$ cat config.mk
export PLATFORM = ihp-sg13g2
export DESIGN_NAME = cfg_cmd_decoder_flat
export DESIGN_NICKNAME = d
export VERILOG_FILES = /design/src/rtl/cfg_link_pkg.sv /design/src/rtl/cfg_cmd_decoder_if.sv /design/src/rtl/cfg_byte_timeout.sv /design/src/rtl/cfg_cmd_decoder.sv /design/src/flat_wrapper.sv
export SDC_FILE = /design/constraint.sdc
export NUM_CORES = 1
export LEC_CHECK = 0
export BUFFER_PORTS_ARGS = -buffer_cell sg13g2_buf_2
export CAP_MARGIN = 20
export CORE_ASPECT_RATIO = 1.75
export CORE_MARGIN = 17
export CORE_UTILIZATION = 55
export CTS_BUF_LIST = sg13g2_buf_8
export CTS_CLUSTER_DIAMETER = 150
export CTS_CLUSTER_SIZE = 5
export DETAILED_ROUTE_END_ITERATION = 12
export HOLD_SLACK_MARGIN = 0.15
export PLACE_DENSITY = 0.77
export SYNTH_ARGS = -nofsm -noshare
export SYNTH_HDL_FRONTEND = slang
export SYNTH_SLANG_ARGS = --single-unit
$ cat constraint.sdc
create_clock -name clk_in -period 2.1 [get_ports clk_in]
set_input_delay 0.315 -clock clk_in [delete_from_list [all_inputs] [get_ports clk_in]]
set_output_delay 0.315 -clock clk_in [all_outputs]
set_load 0.02 [all_outputs]
$ cat src/rtl/cfg_link_pkg.sv
// Shared constants, FSM state encoding and helpers for the ground-link command decoder.
package cfg_link_pkg;

    // Frame sync bytes.
    localparam logic [7:0]  HDR0        = 8'hEB;
    localparam logic [7:0]  HDR1        = 8'h90;

    // Idle clocks tolerated between bytes inside a frame (100 us at 50 MHz).
    localparam logic [15:0] TIMEOUT_CYC = 16'd5000;

    // Writable window of the ConfigReg address map.
    localparam logic [7:0]  ADDR_MIN    = 8'h02;
    localparam logic [7:0]  ADDR_MAX    = 8'h15;

    localparam int unsigned CSUM_W      = 8;

    // State encoding.
    localparam logic [2:0] ST_IDLE = 3'd0;
    localparam logic [2:0] ST_SYNC = 3'd1;
    localparam logic [2:0] ST_ADDR = 3'd2;
    localparam logic [2:0] ST_DHI  = 3'd3;
    localparam logic [2:0] ST_DLO  = 3'd4;
    localparam logic [2:0] ST_CSUM = 3'd5;

    typedef enum logic [2:0] {
        StIdle = ST_IDLE,
        StSync = ST_SYNC,
        StAddr = ST_ADDR,
        StDhi  = ST_DHI,
        StDlo  = ST_DLO,
        StCsum = ST_CSUM
    } dec_state_e;

    // Frame checksum: modular sum of the payload bytes.
    function automatic logic [CSUM_W-1:0] frame_csum(input logic [7:0] addr,
                                                     input logic [7:0] dhi,
                                                     input logic [7:0] dlo);
        return addr + dhi + dlo;
    endfunction

    function automatic logic addr_in_range(input logic [7:0] addr);
        return (addr >= ADDR_MIN) && (addr <= ADDR_MAX);
    endfunction

endpackage

$ cat src/rtl/cfg_cmd_decoder_if.sv
// Byte-stream input and ConfigReg write port of the command decoder.
// master: the decoder (consumes bytes, drives writes); slave: the link/register-bank side.
interface cfg_cmd_decoder_if;

    logic [7:0]  byte_in;
    logic        byte_vld_in;
    logic        wr_out;
    logic [7:0]  wr_addr_out;
    logic [15:0] data_out;

    modport master (
        input  byte_in,
        input  byte_vld_in,
        output wr_out,
        output wr_addr_out,
        output data_out
    );

    modport slave (
        output byte_in,
        output byte_vld_in,
        input  wr_out,
        input  wr_addr_out,
        input  data_out
    );

endinterface

$ cat src/rtl/cfg_byte_timeout.sv
// Inter-byte gap counter: counts idle clocks while a frame is open, clears on every byte,
// and flags expiry on the idle edge where the count has reached TimeoutCyc-1.
module cfg_byte_timeout #(
    parameter logic [15:0] TimeoutCyc = 16'd5000
) (
    input  logic clk_in,
    input  logic rst_n_in,
    input  logic run_i,
    input  logic clr_i,
    output logic expire_o
);

    logic [15:0] cnt_q, cnt_d;

    // A byte on the expiry edge wins, so clr_i masks the expiry.
    assign expire_o = run_i && !clr_i && (cnt_q == TimeoutCyc - 16'd1);

    // Next gap count.
    always_comb begin
        cnt_d = cnt_q + 16'd1;
        if (!run_i || clr_i || expire_o) begin
            cnt_d = '0;
        end
    end

    // Gap count register.
    always_ff @(posedge clk_in or negedge rst_n_in) begin
        if (!rst_n_in) begin
            cnt_q <= '0;
        end else begin
            cnt_q <= cnt_d;
        end
    end

endmodule

$ cat src/rtl/cfg_cmd_decoder.sv
// Command frame decoder: EB 90 ADDR DHI DLO CSUM -> one single-cycle ConfigReg write.
// Optional macro CFG_ADDR_CHECK_EN: reject checksum-valid frames whose address lies
// outside ADDR_MIN..ADDR_MAX.
module cfg_cmd_decoder
    import cfg_link_pkg::*;
#(
    parameter logic [7:0]  Hdr0       = HDR0,
    parameter logic [7:0]  Hdr1       = HDR1,
    parameter logic [15:0] TimeoutCyc = TIMEOUT_CYC
) (
    input  logic              clk_in,
    input  logic              rst_n_in,
    cfg_cmd_decoder_if.master link,
    output logic [15:0]       frame_ok_cnt_out,
    output logic [15:0]       frame_err_cnt_out,
    output logic              busy_out
);

    dec_state_e  state_q, state_d;
    logic [7:0]  addr_q, addr_d;
    logic [7:0]  dhi_q, dhi_d;
    logic [7:0]  dlo_q, dlo_d;
    logic        wr_q, wr_d;
    logic [7:0]  wr_addr_q, wr_addr_d;
    logic [15:0] data_q, data_d;
    logic [15:0] ok_q, ok_d;
    logic [15:0] err_q, err_d;
    logic        busy_q;
    logic        err_inc;
    logic        expire;
    logic        csum_ok;
    logic        addr_ok;

    cfg_byte_timeout #(
        .TimeoutCyc (TimeoutCyc)
    ) u_timeout (
        .clk_in   (clk_in),
        .rst_n_in (rst_n_in),
        .run_i    (state_q != StIdle),
        .clr_i    (link.byte_vld_in),
        .expire_o (expire)
    );

    assign csum_ok = (frame_csum(addr_q, dhi_q, dlo_q) == link.byte_in);

`ifdef CFG_ADDR_CHECK_EN
    assign addr_ok = addr_in_range(addr_q);
`else
    assign addr_ok = 1'b1;
`endif

    // Next-state, shadow capture, write issue and counter updates.
    always_comb begin
        state_d   = state_q;
        addr_d    = addr_q;
        dhi_d     = dhi_q;
        dlo_d     = dlo_q;
        wr_d      = 1'b0;
        wr_addr_d = wr_addr_q;
        data_d    = data_q;
        ok_d      = ok_q;
        err_d     = err_q;
        err_inc   = 1'b0;

        if (link.byte_vld_in) begin
            unique case (state_q)
                StIdle: if (link.byte_in == Hdr0) state_d = StSync;
                StSync: begin
                    // A repeated HDR0 keeps hunting in SYNC.
                    if (link.byte_in == Hdr1) begin
                        state_d = StAddr;
                    end else if (link.byte_in != Hdr0) begin
                        state_d = StIdle;
                    end
                end
                StAddr: begin
                    addr_d  = link.byte_in;
                    state_d = StDhi;
                end
                StDhi: begin
                    dhi_d   = link.byte_in;
                    state_d = StDlo;
                end
                StDlo: begin
                    dlo_d   = link.byte_in;
                    state_d = StCsum;
                end
                StCsum: begin
                    state_d = StIdle;
                    if (csum_ok && addr_ok) begin
                        wr_d      = 1'b1;
                        wr_addr_d = addr_q;
                        data_d    = {dhi_q, dlo_q};
                        ok_d      = ok_q + 16'd1;
                    end else begin
                        err_inc = 1'b1;
                    end
                end
                default: state_d = StIdle;
            endcase
        end else if (expire) begin
            state_d = StIdle;
            err_inc = 1'b1;
        end

        // Error counter saturates rather than wrapping.
        if (err_inc && (err_q != 16'hFFFF)) begin
            err_d = err_q + 16'd1;
        end
    end

    // State, shadow and output registers.
    always_ff @(posedge clk_in or negedge rst_n_in) begin
        if (!rst_n_in) begin
            state_q   <= StIdle;
            addr_q    <= '0;
            dhi_q     <= '0;
            dlo_q     <= '0;
            wr_q      <= 1'b0;
            wr_addr_q <= '0;
            data_q    <= '0;
            ok_q      <= '0;
            err_q     <= '0;
            busy_q    <= 1'b0;
        end else begin
            state_q   <= state_d;
            addr_q    <= addr_d;
            dhi_q     <= dhi_d;
            dlo_q     <= dlo_d;
            wr_q      <= wr_d;
            wr_addr_q <= wr_addr_d;
            data_q    <= data_d;
            ok_q      <= ok_d;
            err_q     <= err_d;
            busy_q    <= (state_d != StIdle);
        end
    end

    assign link.wr_out       = wr_q;
    assign link.wr_addr_out  = wr_addr_q;
    assign link.data_out     = data_q;
    assign frame_ok_cnt_out  = ok_q;
    assign frame_err_cnt_out = err_q;
    assign busy_out          = busy_q;

endmodule

$ cat src/flat_wrapper.sv
// flat-port wrapper written by rule: the top's interface ports become plain ports
module cfg_cmd_decoder_flat import cfg_link_pkg::*;
#(
    parameter logic [7:0]  Hdr0       = HDR0,
    parameter logic [7:0]  Hdr1       = HDR1,
    parameter logic [15:0] TimeoutCyc = TIMEOUT_CYC
)
  (clk_in, rst_n_in, frame_ok_cnt_out, frame_err_cnt_out, busy_out, link_byte_in, link_byte_vld_in, link_wr_out, link_wr_addr_out, link_data_out);
  cfg_cmd_decoder_if link_i ();
  input  logic clk_in;
  input  logic rst_n_in;
  output logic [15:0] frame_ok_cnt_out;
  output logic [15:0] frame_err_cnt_out;
  output logic busy_out;
  input wire logic [$bits(link_i.byte_in)-1:0] link_byte_in;
  input wire logic [$bits(link_i.byte_vld_in)-1:0] link_byte_vld_in;
  output wire logic [$bits(link_i.wr_out)-1:0] link_wr_out;
  output wire logic [$bits(link_i.wr_addr_out)-1:0] link_wr_addr_out;
  output wire logic [$bits(link_i.data_out)-1:0] link_data_out;
  assign link_i.byte_in = link_byte_in;
  assign link_i.byte_vld_in = link_byte_vld_in;
  assign link_wr_out = link_i.wr_out;
  assign link_wr_addr_out = link_i.wr_addr_out;
  assign link_data_out = link_i.data_out;
  cfg_cmd_decoder #(.Hdr0(Hdr0), .Hdr1(Hdr1), .TimeoutCyc(TimeoutCyc)) u_core (.clk_in(clk_in), .rst_n_in(rst_n_in), .link(link_i), .frame_ok_cnt_out(frame_ok_cnt_out), .frame_err_cnt_out(frame_err_cnt_out), .busy_out(busy_out));
endmodule
Yosys cells after proc, flatten, opt, wreduce, memory -nomap -nowiden
Index checks and enable logic that the tools add are counted.

word-level totals
  output and inout port bits = 58
  flip-flop bits (word level) = 101
  input port bits = 11

operators by class
  equal/unequal tests = 11
  reduce and logical (&&, ||, !) cells = 14
  mux-type cells = 14
  add/subtract/negate cells = 5

operators with widths
  cell                                                    count
  adder 16 x 1 -> 16 bit (second input constant)          3
  adder 8 bit                                             2
  equality test 16 x 13 -> 1 bit (second input constant)  1
  equality test 8 bit (second input constant)             2
  two-way mux 16 bit                                      1
  != test 16 bit (second input constant)                  1
  two-way mux 3 bit                                       5
  one-hot mux 3 bit (5 select lines)                      1
  equality test 8 bit                                     1
  != test 8 bit (second input constant)                   1
  two-way mux 1 bit                                       7
  equality test 3 x 2 -> 1 bit (second input constant)    2
  equality test 3 bit (second input constant)             2
  AND reduction 2 bit                                     3
  nonzero test 3 bit                                      2
  equality test 3 x 1 -> 1 bit (second input constant)    1
  logical AND 1 bit                                       3
  logical NOT 3 bit                                       1
  AND reduction 3 bit                                     1
  logical NOT 1 bit                                       2
  logical OR 1 bit                                        2

Depth between registers and ports, before layout
Gate-level depths: netlist (run 1).

  word-level depth = 7
  depth in mapped cells = 13

Hierarchy
From an unflattened synthesis (run 1), not the netlist that was laid out.

second synthesis, totals
  cells, all modules = 522
  area total of the unflattened synthesis = 9607.0 sq um

modules (own cells, without submodules)
  module            times used  area an instance (sq um)  sequential area each (sq um)  cells each
  cfg_cmd_decoder   1           8110.1                    4164.0                        434
  cfg_byte_timeout  1           1496.9                    783.8                         88

Worst setup path before layout (run 1)
No wires, ideal clock.

  path kind = input -> register
  from = input port link_byte_in[1]
  to = register u_core.ok_q[12], in the netlist u_core.frame_ok_cnt_out[12]
  data arrival time = 1.764 ns
  cell stages on the path = 11
  data required time = 1.975 ns
  slack = 0.211 ns
  path buffers = 2
  path through = buf_1 > xnor2_1 > xnor2_1 > mux2_1 > o21ai_1 > nand3_1 > or4_1 > nor4_2 > buf_8 > nand4_1 > xnor2_1

between the ends
  cells in the longest elaborated chain, start to end = 2

RTL lines
  item                                  RTL line                text
  from (decl)                           flat_wrapper.sv:15      input wire logic [$bits(link_i.byte_in)-1:0] link_byte_in;
  equality test 8 bit                   cfg_cmd_decoder.sv:44   assign csum_ok = (frame_csum(addr_q, dhi_q, dlo_q) == link.byte_in);
  AND reduction 3 bit (no source line)  -
  to (signal assigned)                  cfg_cmd_decoder.sv:133  ok_q <= ok_d;
  to (decl)                             cfg_cmd_decoder.sv:26   logic [15:0] ok_q, ok_d;

Every way passes these cells.
A chain may end at the register's enable or synchronous reset.

Worst setup path after layout (run 1)
  from = register u_core.dhi_q[6]
  to = register u_core.ok_q[12], in the netlist u_core.frame_ok_cnt_out[12]

between the ends
  cells in the longest elaborated chain, start to end = 4

RTL lines
  item                                  RTL line                text
  from (decl)                           cfg_cmd_decoder.sv:21   logic [7:0] dhi_q, dhi_d;
  from (signal assigned)                cfg_cmd_decoder.sv:128  dhi_q <= dhi_d;
  adder 8 bit (2 in a row)              cfg_link_pkg.sv:38      return addr + dhi + dlo;
  equality test 8 bit                   cfg_cmd_decoder.sv:44
  AND reduction 3 bit (no source line)  -

Every way passes these cells.

==> results.yml, run 1 <==
route:
  viasPerCell: 6.32
  dr_wl_metal4_microns: 704
  drc_errors: 0
  drt-pass1-iter-count: 4
  wire_per_inst_microns: 27.0
  finalWirelength_mm: 16.0
  metal2Wirelength_mm: 9.10
  antenna_left: 0
  vias: 3752
  drtIter0Drc: 187
  metal3WireLength_mm: 6.24
power_and_ir_drop:
  switchingPower_w: 0.00145
  max-vdd-ir-drop_mv: 4.99
  p_total_w: 0.00572
  p_per_area_nw_per_um2: 544
  p_leak_nw: 446
  seqPwrFrac: 0.548
  switching_share: 0.253
  power_frac_clock: 0.189
  p_int_w: 0.00427
  combPwrFrac: 0.263
placement:
  place.gp.congestion: 0.499
  dpl_cell_area_sq_um: 9950
  place_inst: 557
  dp_hpwl_mm: 12.3
  port_buffers: 68
worst_setup_path:
  crit_path_top_delay_cell: "a221oi_1"
  slowest_delay_ns: 0.25
  crit_arrival_ns: 2.12
  cp_max_fo: 7
  cpMostUsedCell: "xnor2_1"
  required_ns: 2.21
  worstSetupEndpointType: "register"
  critPathLaunchType: "register"
  worstSetupPathType: "register to register"
  crit_chain: "xnor2_1, xnor2_1, a221oi_1, or2_1, o21ai_1, mux2_1, or4_1, nor4_2, buf_2, nand4_1, xnor2_1"
synthesis:
  synth_cells: 481
  synth_xor_area_frac: 0.116
  muxShareOfSynthArea: 0.0890
  synthesis.nets: 492
  seq_area_frac_synth: 0.528
  synthSimpleGateAreaFrac: 0.170
  yosys_warnings: 1
  synth_cell_type_count: 34
  netlist_area_sq_um: 9380
  synth_compound_area_frac: 0.0474
  syn_avg_cell_area_sq_um: 19.5
  yosys_register_bits: 101
  synth_comb_area_leader: "simple AND/OR/NAND/NOR gates"
cells_and_area:
  layout_common_cells: "dfrbpq_1, buf_2, xnor2_1"
  finalNonFillerCells: 594
  layout.nets: 596
  final_cell_area_sq_um: 10500
  register_area_sq_um: 4960
  multiInputGateArea_sq_um: 3980
  drive_gt1_frac: 0.190
  layout_commonest_cell: "dfrbpq_1"
  antenna_cells: 0
  synthToLayoutAreaGrowth_pct: 12.2
  fillers: 841
clock_network:
  cts.sink_count: 101
  clockBufferDepth: 2
  path_clk_slew_ns: 0.03
  cts_buffers: 17
  h-tree-depth: 4
  clk_latency_ns: 0.24
  cts-root-buf: "buf_8"
  cts_tree: "done"
floorplanning:
  die_x_microns: 133
  core_area_sq_um: 16700
  placementRows: 45
  io_pins: 69
  die-area_sq_um: 27400
  die_h_microns: 207
  initial_core_util: 0.560
  n_tap_cell: 0
min_path:
  hold_class: "register to register"
timing:
  fmax_ghz: 0.497
  relSlewSlack: 0.890
  rsz0062_at_grt: "yes"
  drv_fanout: 1
  maxSlewViolCount: 0
  period_needed_ns: 2.01
  timing.final.crit_share: 0.957
  hold_slack_ns: 0.278
  hold_viol: 0
  worst_slew_pin_slew_ns: 0.276
  finClkSkew_ns: 0.00891
  setup_violations: 0
grt:
  grt_antenna_before_repair: 0
  grt_pass1_vias: 3825
  grt_start_max_net_pins: 17
  grt_pass1_wl_mm: 25.1
  grt_usage: 0.0820
  grt.overflow.total: 0
flow_run:
  drv_cap: 0
run_status:
  violations: "fanout limit"
  status: "finished, violations left"
[cell usage after synthesis]
master / n / area [sq um]
and2_1: 11 / 99.8
nand4_1: 10 / 109
xor2_1: 13 / 189
buf_16: 1 / 45.4
nor2b_2: 1 / 12.7
buf_8: 6 / 142
dfrbpq_1: 101 / 4950
or2_1: 6 / 54.4
nor3_1: 7 / 63.5
nand2b_1: 7 / 63.5
nor4_2: 1 / 21.8
mux2_1: 46 / 835
buf_4: 4 / 58.1
a221oi_1: 4 / 58.1
nor2b_1: 3 / 27.2
a21o_1: 6 / 76.2
nand3b_1: 2 / 25.4
or4_1: 2 / 29.0
nand2_1: 35 / 254
and3_1: 7 / 88.9
inv_1: 10 / 54.4
or3_1: 7 / 88.9
a21oi_1: 8 / 72.6
a22oi_1: 6 / 65.1
nor3_2: 1 / 16.3
xnor2_1: 62 / 900
nor2_2: 1 / 10.9
and4_1: 6 / 87.1
nor4_1: 6 / 65.3
buf_1: 18 / 131
nand3_1: 24 / 218
nor2_1: 36 / 261
o21ai_1: 19 / 172
buf_2: 4 / 36.3
[what timing repair did]
action	CTS	global route
setup buffers	0	9
gates resized for setup	0	14
setup endpoints to repair	0	52
hold buffers	0	0
[cells by family (layout without fill, tap and decap cells)]
logic type      after synthesis  in the layout
compound gates               43             43
xor+xnor                     75             75
simple gates                173            173
flops                       101            101
buf+inv                      43            156
mux                          46             46
[critical path: cells and delay by family, from the launching register on]
kind | cells | cell delay (ns)
and+or+nand+nor | 4 | 0.67
xor gates and xnor gates | 3 | 0.41
AOI/OAI and AO/OA | 2 | 0.32
DFF | 1 | 0.21
buffers and inverters | 1 | 0.16
muxes | 1 | 0.12
[worst paths after layout]
path,start,endpoint,slack (ns),depth (start not counted)
max,u_core.dhi_q[6],u_core.frame_ok_cnt_out[12],0.09,11
min,u_core.frame_ok_cnt_out[15],u_core.frame_ok_cnt_out[15],0.28,1
max reg2reg,u_core.dhi_q[6],u_core.frame_ok_cnt_out[12],0.09,11
min reg2reg,u_core.frame_ok_cnt_out[15],u_core.frame_ok_cnt_out[15],0.28,1
max in group asynchronous,rst_n_in,u_core.frame_err_cnt_out[2],1.17,4
min in group asynchronous,rst_n_in,u_core.u_timeout.cnt_q[3],0.34,1
[state kept, by name, summed over array words and instances, names as in the netlist]
| signal | cells |
|---|---|
| u_core.u_timeout.cnt_q | 16 |
| u_core.dhi_q | 8 |
| u_core.frame_ok_cnt_out | 16 |
| u_core.addr_q | 8 |
| u_core.state_q | 3 |
| u_core.dlo_q | 8 |
| u_core.link.wr_out | 1 |
| u_core.link.data_out | 16 |
| u_core.link.wr_addr_out | 8 |
| u_core.busy_out | 1 |
| u_core.frame_err_cnt_out | 16 |
[per-stage QoR]
stage,setup TNS [ns],worst slack [ns],util
detailed placement,0,0.0171,0.594
global placement,0,0.0623,0.594
floorplan,0,0.211,-
finish,0,0.0897,0.629
CTS,0,0.0276,0.622
global route,-0.452,-0.0803,0.629
[power groups by stage]
stage               combinational [W]  sequential, W  clock, W
finish                        0.00150        0.00314   0.00108
global route                  0.00165        0.00317   0.00117
CTS                           0.00136        0.00313   0.00110
detailed placement            0.00135        0.00315         0
global placement              0.00132        0.00314         0
floorplan                     0.00122        0.00305         0
[layout make-up]
type / count / share of cell area
clock buffers: 17 / 0.0381
multi-input cells: 337 / 0.379
repair buffers: 118 / 0.101
flip-flops and latches: 101 / 0.471
clock inverters: 11 / 0.00569
inverters: 10 / 0.00517
[per-layer routing]
layer	GRT usage	part of all wire	vias up
Metal1	-	-	1945
Metal2	0.227	0.57	1713
Metal3	0.112	0.39	94
Metal4	0.00307	0.044	0
Metal5	0	0	-
Power figures use the tool's default switching activity.
==> run 2, diff against run 1 <==
CORE_UTILIZATION = 54   (was 55)
PLACE_DENSITY = 0.79   (was 0.77)
SYNTH_HIERARCHICAL = 1   (was default)
clock period = 1.8 ns   (was 2.1 ns; I/O delays follow)
==> results.yml, run 2 <==
power_and_ir_drop:
  p_per_area_nw_per_um2: 381
  max-vdd-ir-drop_mv: 3.55
  p_total_w: 0.00440
  p_leak_nw: 439
floorplanning:
  initial_core_util: 0.551
  die_h_microns: 210
  core_area_sq_um: 17400
  die-area_sq_um: 28400
  io_pins: 69
  die_x_microns: 135
  n_tap_cell: 0
  placementRows: 46
worst_setup_path:
  cp_top_family: "compound AO/OA/AOI/OAI gates"
  reg2reg_depth: 13
  required_ns: 1.91
  ff2ff_setup_slack_ns: -0.19
  worstSetupPathType: "register to register"
  critPathLaunchType: "register"
  crit_path_top_delay_cell: "dfrbpq_2"
  slowest_delay_ns: 0.21
  crit_chain: "o21ai_1, buf_1, nand2_1, buf_1, a22oi_1, inv_1, o21ai_1, o21ai_1, a21o_1, buf_2, nor3_2, and4_1, xor2_1"
  crit_arrival_ns: 2.10
  cp_max_fo: 7
  cpMostUsedCell: "o21ai_1"
  path_buf_inv: 4
  worstReg2RegEnd: "u_core/frame_ok_cnt_out[12]"
  reg2reg_from: "u_core/dlo_q[2]"
  worstSetupEndpointType: "register"
timing:
  period_needed_ns: 1.99
  relSlewSlack: 0.829
  maxSlewViolCount: 0
  worst_slew_pin_slew_ns: 0.429
  setup_violations: 56
  fmax_ghz: 0.503
  hold_viol: 0
  finalWorstSetupSlack_ns: -0.186
  drv_fanout: 1
  rsz0062_at_grt: "yes"
  timing.final.crit_share: 1.10
  finClkSkew_ns: 0.00379
synthesis:
  yosys.cell_count.top_type: "dfrbpq_1"
  synth_cell_type_count: 32
  syn_avg_cell_area_sq_um: 18.4
  yosys_register_bits: 101
  synth_area_leader_cell: "dfrbpq_1"
  yosys_warnings: 5
  synthesis.nets: 533
  yosysTopAreaCellShare: 0.515
  synth_cells: 522
  netlist_area_sq_um: 9610
  synth.area.top_cells: "dfrbpq_1, mux2_1, xnor2_1"
  seq_area_frac_synth: 0.515
  synth_common_cells: "dfrbpq_1, xnor2_1, mux2_1"
  synthFlopType: "dfrbpq_1"
placement:
  dp_hpwl_mm: 13.6
  dpl_cell_area_sq_um: 10800
  place.gp.congestion: 0.517
  port_buffers: 68
route:
  wire_per_inst_microns: 24.6
  vias: 4400
  finalWirelength_mm: 17.5
  metal3WireLength_mm: 6.57
  drc_errors: 0
  viasPerCell: 6.19
  antenna_left: 0
  drtIter0Drc: 281
  drt-pass1-iter-count: 5
  dr_wl_metal4_microns: 820
  top_layer: "Metal4"
  metal2Wirelength_mm: 10.1
clock_network:
  clk_latency_ns: 0.23
  cts.sink_count: 101
  h-tree-depth: 4
  cts_buffers: 17
  path_clk_slew_ns: 0.03
  cts_tree: "done"
  cts-root-buf: "buf_8"
  clockBufferDepth: 2
  cts-hold-fix-buffers: 0
cells_and_area:
  layout_commonest_cell: "buf_1"
  register_area_sq_um: 4960
  antenna_cells: 0
  multiInputGateArea_sq_um: 4290
  layout.nets: 713
  final_cell_area_sq_um: 11500
  layout_common_cells: "buf_1, dfrbpq_1, buf_2"
  drive_gt1_frac: 0.172
  synthToLayoutAreaGrowth_pct: 20.0
  fillers: 856
grt:
  grt.overflow.total: 0
  grt_pass1_vias: 4204
  grt_usage: 0.0855
  grt_start_max_net_pins: 17
  grt_antenna_before_repair: 0
  grt_pass1_wl_mm: 27.5
flow_run:
  drv_cap: 0
min_path:
  hold_class: "input pin to register"
  holdPathStages: 2
  whs_endpoint: "u_core/dhi_q[5]"
  hp-start: "link_byte_in[5]"
run_status:
  status: "finished, violations left"
  violations: "fanout limit, setup timing"
[run 2: cell types whose count changed in the layout (fill, tap and decap cells not counted), moves of 7 or more]
cell     before  now
inv_1        21   29
nand3_1      24   17
xnor2_1      62   51
nand4_1      10   20
a21oi_1       5   19
buf_1        36  103
[run 2: logic make-up (layout without fill, tap and decap cells)]
group / count (synthesis) / count (layout) / share of synthesized area
flops: 101 / 101 / 0.515
compound gates: 62 / 62 / 0.0665
buf+inv: 48 / 237 / 0.0421
simple gates: 195 / 195 / 0.184
xor+xnor: 70 / 70 / 0.106
mux: 46 / 46 / 0.0869
[run 2: layout make-up]
type	instances	area share
Sequential cell	101	0.430
Clock buffer	17	0.0348
Timing Repair Buffer	191	0.149
Clock inverter	11	0.00520
Inverter	18	0.00850
Multi-Input combinational cell	373	0.372
[run 2: metal layers]
metal / vias to the layer above / GRT usage
Metal4: 0 / 0.00143
Metal2: 1997 / 0.241
Metal5: - / 0
Metal3: 161 / 0.112
Metal1: 2242 / -
[run 2: report_power, final]
part	switching, W	internal, W
sequential	0.00000127	0.00303
combinational	0.0000688	0.0000325
clock	0.000557	0.000707
total	0.000627	0.00377
[run 2: timing repair]
action / 4_1_cts / 5_1_grt
pin swaps: 21 / 23
resized for setup: 19 / 6
setup buffers: 13 / 5
endpoints found under the setup margin: 57 / 57
[run 2: how the worst max path moves through the flow]
stage / startpoint / endpoint / slack [ns] / cells after the start
after floorplan: u_core/dhi_q[2] / u_core/frame_err_cnt_out[2] / -0.004 / 12
after global placement: link_byte_in[3] / u_core/frame_err_cnt_out[9] / -0.18 / 13
after detailed placement: link_byte_in[3] / u_core/frame_err_cnt_out[6] / -0.27 / 13
after CTS: u_core/dhi_q[2] / u_core/frame_err_cnt_out[9] / -0.16 / 12
after global routing: u_core/dlo_q[2] / u_core/frame_err_cnt_out[9] / -0.31 / 12
final: u_core/dlo_q[2] / u_core/frame_ok_cnt_out[12] / -0.19 / 13
[run 2: per-stage QoR]
step	TNS [ns]	cells	utilization	hold slack [ns]	worst slack (ns)
after CTS	-4.91	706	0.658	0.238	-0.158
final	-6.52	711	0.661	0.246	-0.186
after global placement	-4.98	665	0.619	0.271	-0.180
after detailed placement	-9.32	665	0.619	0.278	-0.268
after global routing	-13.25	711	0.661	0.236	-0.307
after floorplan	-0.00808	522	-	0.289	-0.00403
[run 2: worst reg2reg max path, delay by kind of cell, from the launching register on]
family,cells,stage delay (ns)
flops,1,0.21
compound gates,5,0.75
simple gates,3,0.46
buf+inv,4,0.36
xor+xnor,1,0.09
==> run 3, diff against run 2 <==
CORE_ASPECT_RATIO = default   (was 1.75)
==> results.yml, run 3 (same netlist as run 2, synthesis figures left out) <==
placement:
  pre_cts_ws_ns: -0.258
  dp_hpwl_mm: 13.4
  place.gp.congestion: 0.483
  place_inst: 676
  port_buffers: 68
floorplanning:
  core_area_sq_um: 17100
  n_tap_cell: 0
  die_x_microns: 167
  initial_core_util: 0.562
  io_pins: 69
  placementRows: 34
  die_h_microns: 167
  die-area_sq_um: 28000
power_and_ir_drop:
  max-vdd-ir-drop_mv: 4.15
  p_leak_nw: 413
  p_per_area_nw_per_um2: 376
run_status:
  violations: "fanout limit, setup timing"
  status: "finished, violations left"
worst_setup_path:
  critPathLaunchType: "register"
  worstSetupEndpointType: "register"
  ff2ff_setup_slack_ns: -0.17
  required_ns: 1.91
  worstReg2RegEnd: "u_core/frame_err_cnt_out[9]"
  worstSetupPathType: "register to register"
  crit_arrival_ns: 2.08
  cp_max_fo: 7
  reg2reg_depth: 13
  reg2reg_from: "u_core/dlo_q[1]"
route:
  drt-pass1-iter-count: 5
  finalWirelength_mm: 18.2
  metal2Wirelength_mm: 9.94
  vias: 4469
  drtIter0Drc: 294
  drc_errors: 0
  wire_per_inst_microns: 25.0
  metal3WireLength_mm: 7.42
  dr_wl_metal4_microns: 853
  viasPerCell: 6.13
  antenna_left: 0
clock_network:
  cts_buffers: 17
  cts.sink_count: 101
  clockBufferDepth: 2
  cts-hold-fix-buffers: 0
  clk_latency_ns: 0.23
  cts-root-buf: "buf_8"
  h-tree-depth: 4
  path_clk_slew_ns: 0.03
  cts_tree: "done"
cells_and_area:
  antenna_cells: 0
  layout_commonest_cell: "buf_1"
  layout.nets: 731
  synthToLayoutAreaGrowth_pct: 21.8
  finalNonFillerCells: 729
  fillers: 783
  drive_gt1_frac: 0.192
  layout_common_cells: "buf_1, dfrbpq_1, buf_2"
  final_core_util: 0.685
grt:
  grt.overflow.total: 0
  grt_antenna_before_repair: 0
  grt_pass1_wl_mm: 29.0
  grt_start_max_net_pins: 17
  grt_usage: 0.0884
  grt_pass1_vias: 4489
timing:
  finClkSkew_ns: 0.00479
  maxSlewViolCount: 0
  relSlewSlack: 0.842
  setup_tns_ns: -5.06
  drv_fanout: 1
  hold_slack_ns: 0.251
  finalWorstSetupSlack_ns: -0.170
  rsz0062_at_grt: "yes"
  timing.final.crit_share: 1.09
  fmax_ghz: 0.508
  hold_viol: 0
  worst_slew_pin_slew_ns: 0.396
  period_needed_ns: 1.97
  setup_violations: 54
min_path:
  holdPathStages: 2
  hp-start: "link_byte_in[5]"
  hold_class: "input pin to register"
  whs_endpoint: "u_core/dhi_q[5]"
flow_run:
  drv_cap: 0
[run 3: cell types whose count changed in the layout (fill, tap and decap cells not counted), moves of 2 or more]
cell      change
dfrbpq_2      +4
buf_2         +7
nand2_1       -4
nor2_1        -2
dfrbpq_1      -4
buf_8         -3
nand2_2       +4
nor2_2        +2
buf_1        +12
[run 3: final cells by class]
| class | instances | area, sq um | share of cell area |
|---|---|---|---|
| Timing Repair Buffer | 209 | 1860 | 0.159 |
| Inverter | 18 | 98.0 | 0.00837 |
| Clock buffer | 17 | 401 | 0.0343 |
| Multi-Input combinational cell | 373 | 4320 | 0.369 |
| Clock inverter | 11 | 59.9 | 0.00512 |
| Sequential cell | 101 | 4970 | 0.424 |
[run 3: worst max path at each step]
stage,from,endpoint,slack (ns),cells after the start
2_1_floorplan,u_core/dhi_q[2],u_core/frame_err_cnt_out[2],-0.004,12
3_3_place_gp,link_byte_in[7],u_core/frame_err_cnt_out[9],-0.12,13
3_5_place_dp,link_byte_in[7],u_core/frame_ok_cnt_out[3],-0.26,12
4_1_cts,u_core/dhi_q[1],u_core/frame_ok_cnt_out[10],-0.15,13
5_1_grt,u_core/dhi_q[2],u_core/frame_ok_cnt_out[10],-0.29,13
6_report,u_core/dlo_q[1],u_core/frame_err_cnt_out[9],-0.17,13
[run 3: power by group]
group          internal [W]  switching, W  total (W)
registers           0.00303    0.00000214    0.00303
logic             0.0000332     0.0000689   0.000102
clock network      0.000707      0.000564    0.00127
total               0.00377      0.000636    0.00441
[run 3: repair_timing]
| action | 4_1_cts | 5_1_grt |
|---|---|---|
| setup buffers | 5 | 20 |
| setup endpoints to repair | 57 | 57 |
| pin swaps | 13 | 33 |
| resized for setup | 14 | 24 |
[run 3: routing by layer]
layer,GRT usage,vias to the layer above,share of wire
Metal2,0.239,2013,0.55
Metal5,0,-,0.0012
Metal3,0.128,161,0.41
Metal4,0,4,0.047
Metal1,-,2291,-
[run 3: critical path: stages (launching register included)]
cell and delay (ns):
dfrbpq_2 0.20, xnor2_1 0.10, xnor2_1 0.12, buf_2 0.12, and3_1 0.09, or3_1 0.19, and3_1 0.10, or4_1 0.23
and2_2 0.11, a221oi_1 0.15, buf_4 0.16, buf_8 0.08, nand3_1 0.09, xnor2_1 0.11
[run 3: metrics by stage]
stage / area (sq um) / power (W)
2_1_floorplan: 9610 / 0.00310
3_3_place_gp: 10900 / 0.00316
3_5_place_dp: 10900 / 0.00316
4_1_cts: 11500 / 0.00444
5_1_grt: 11700 / 0.00452
6_report: 11700 / 0.00441
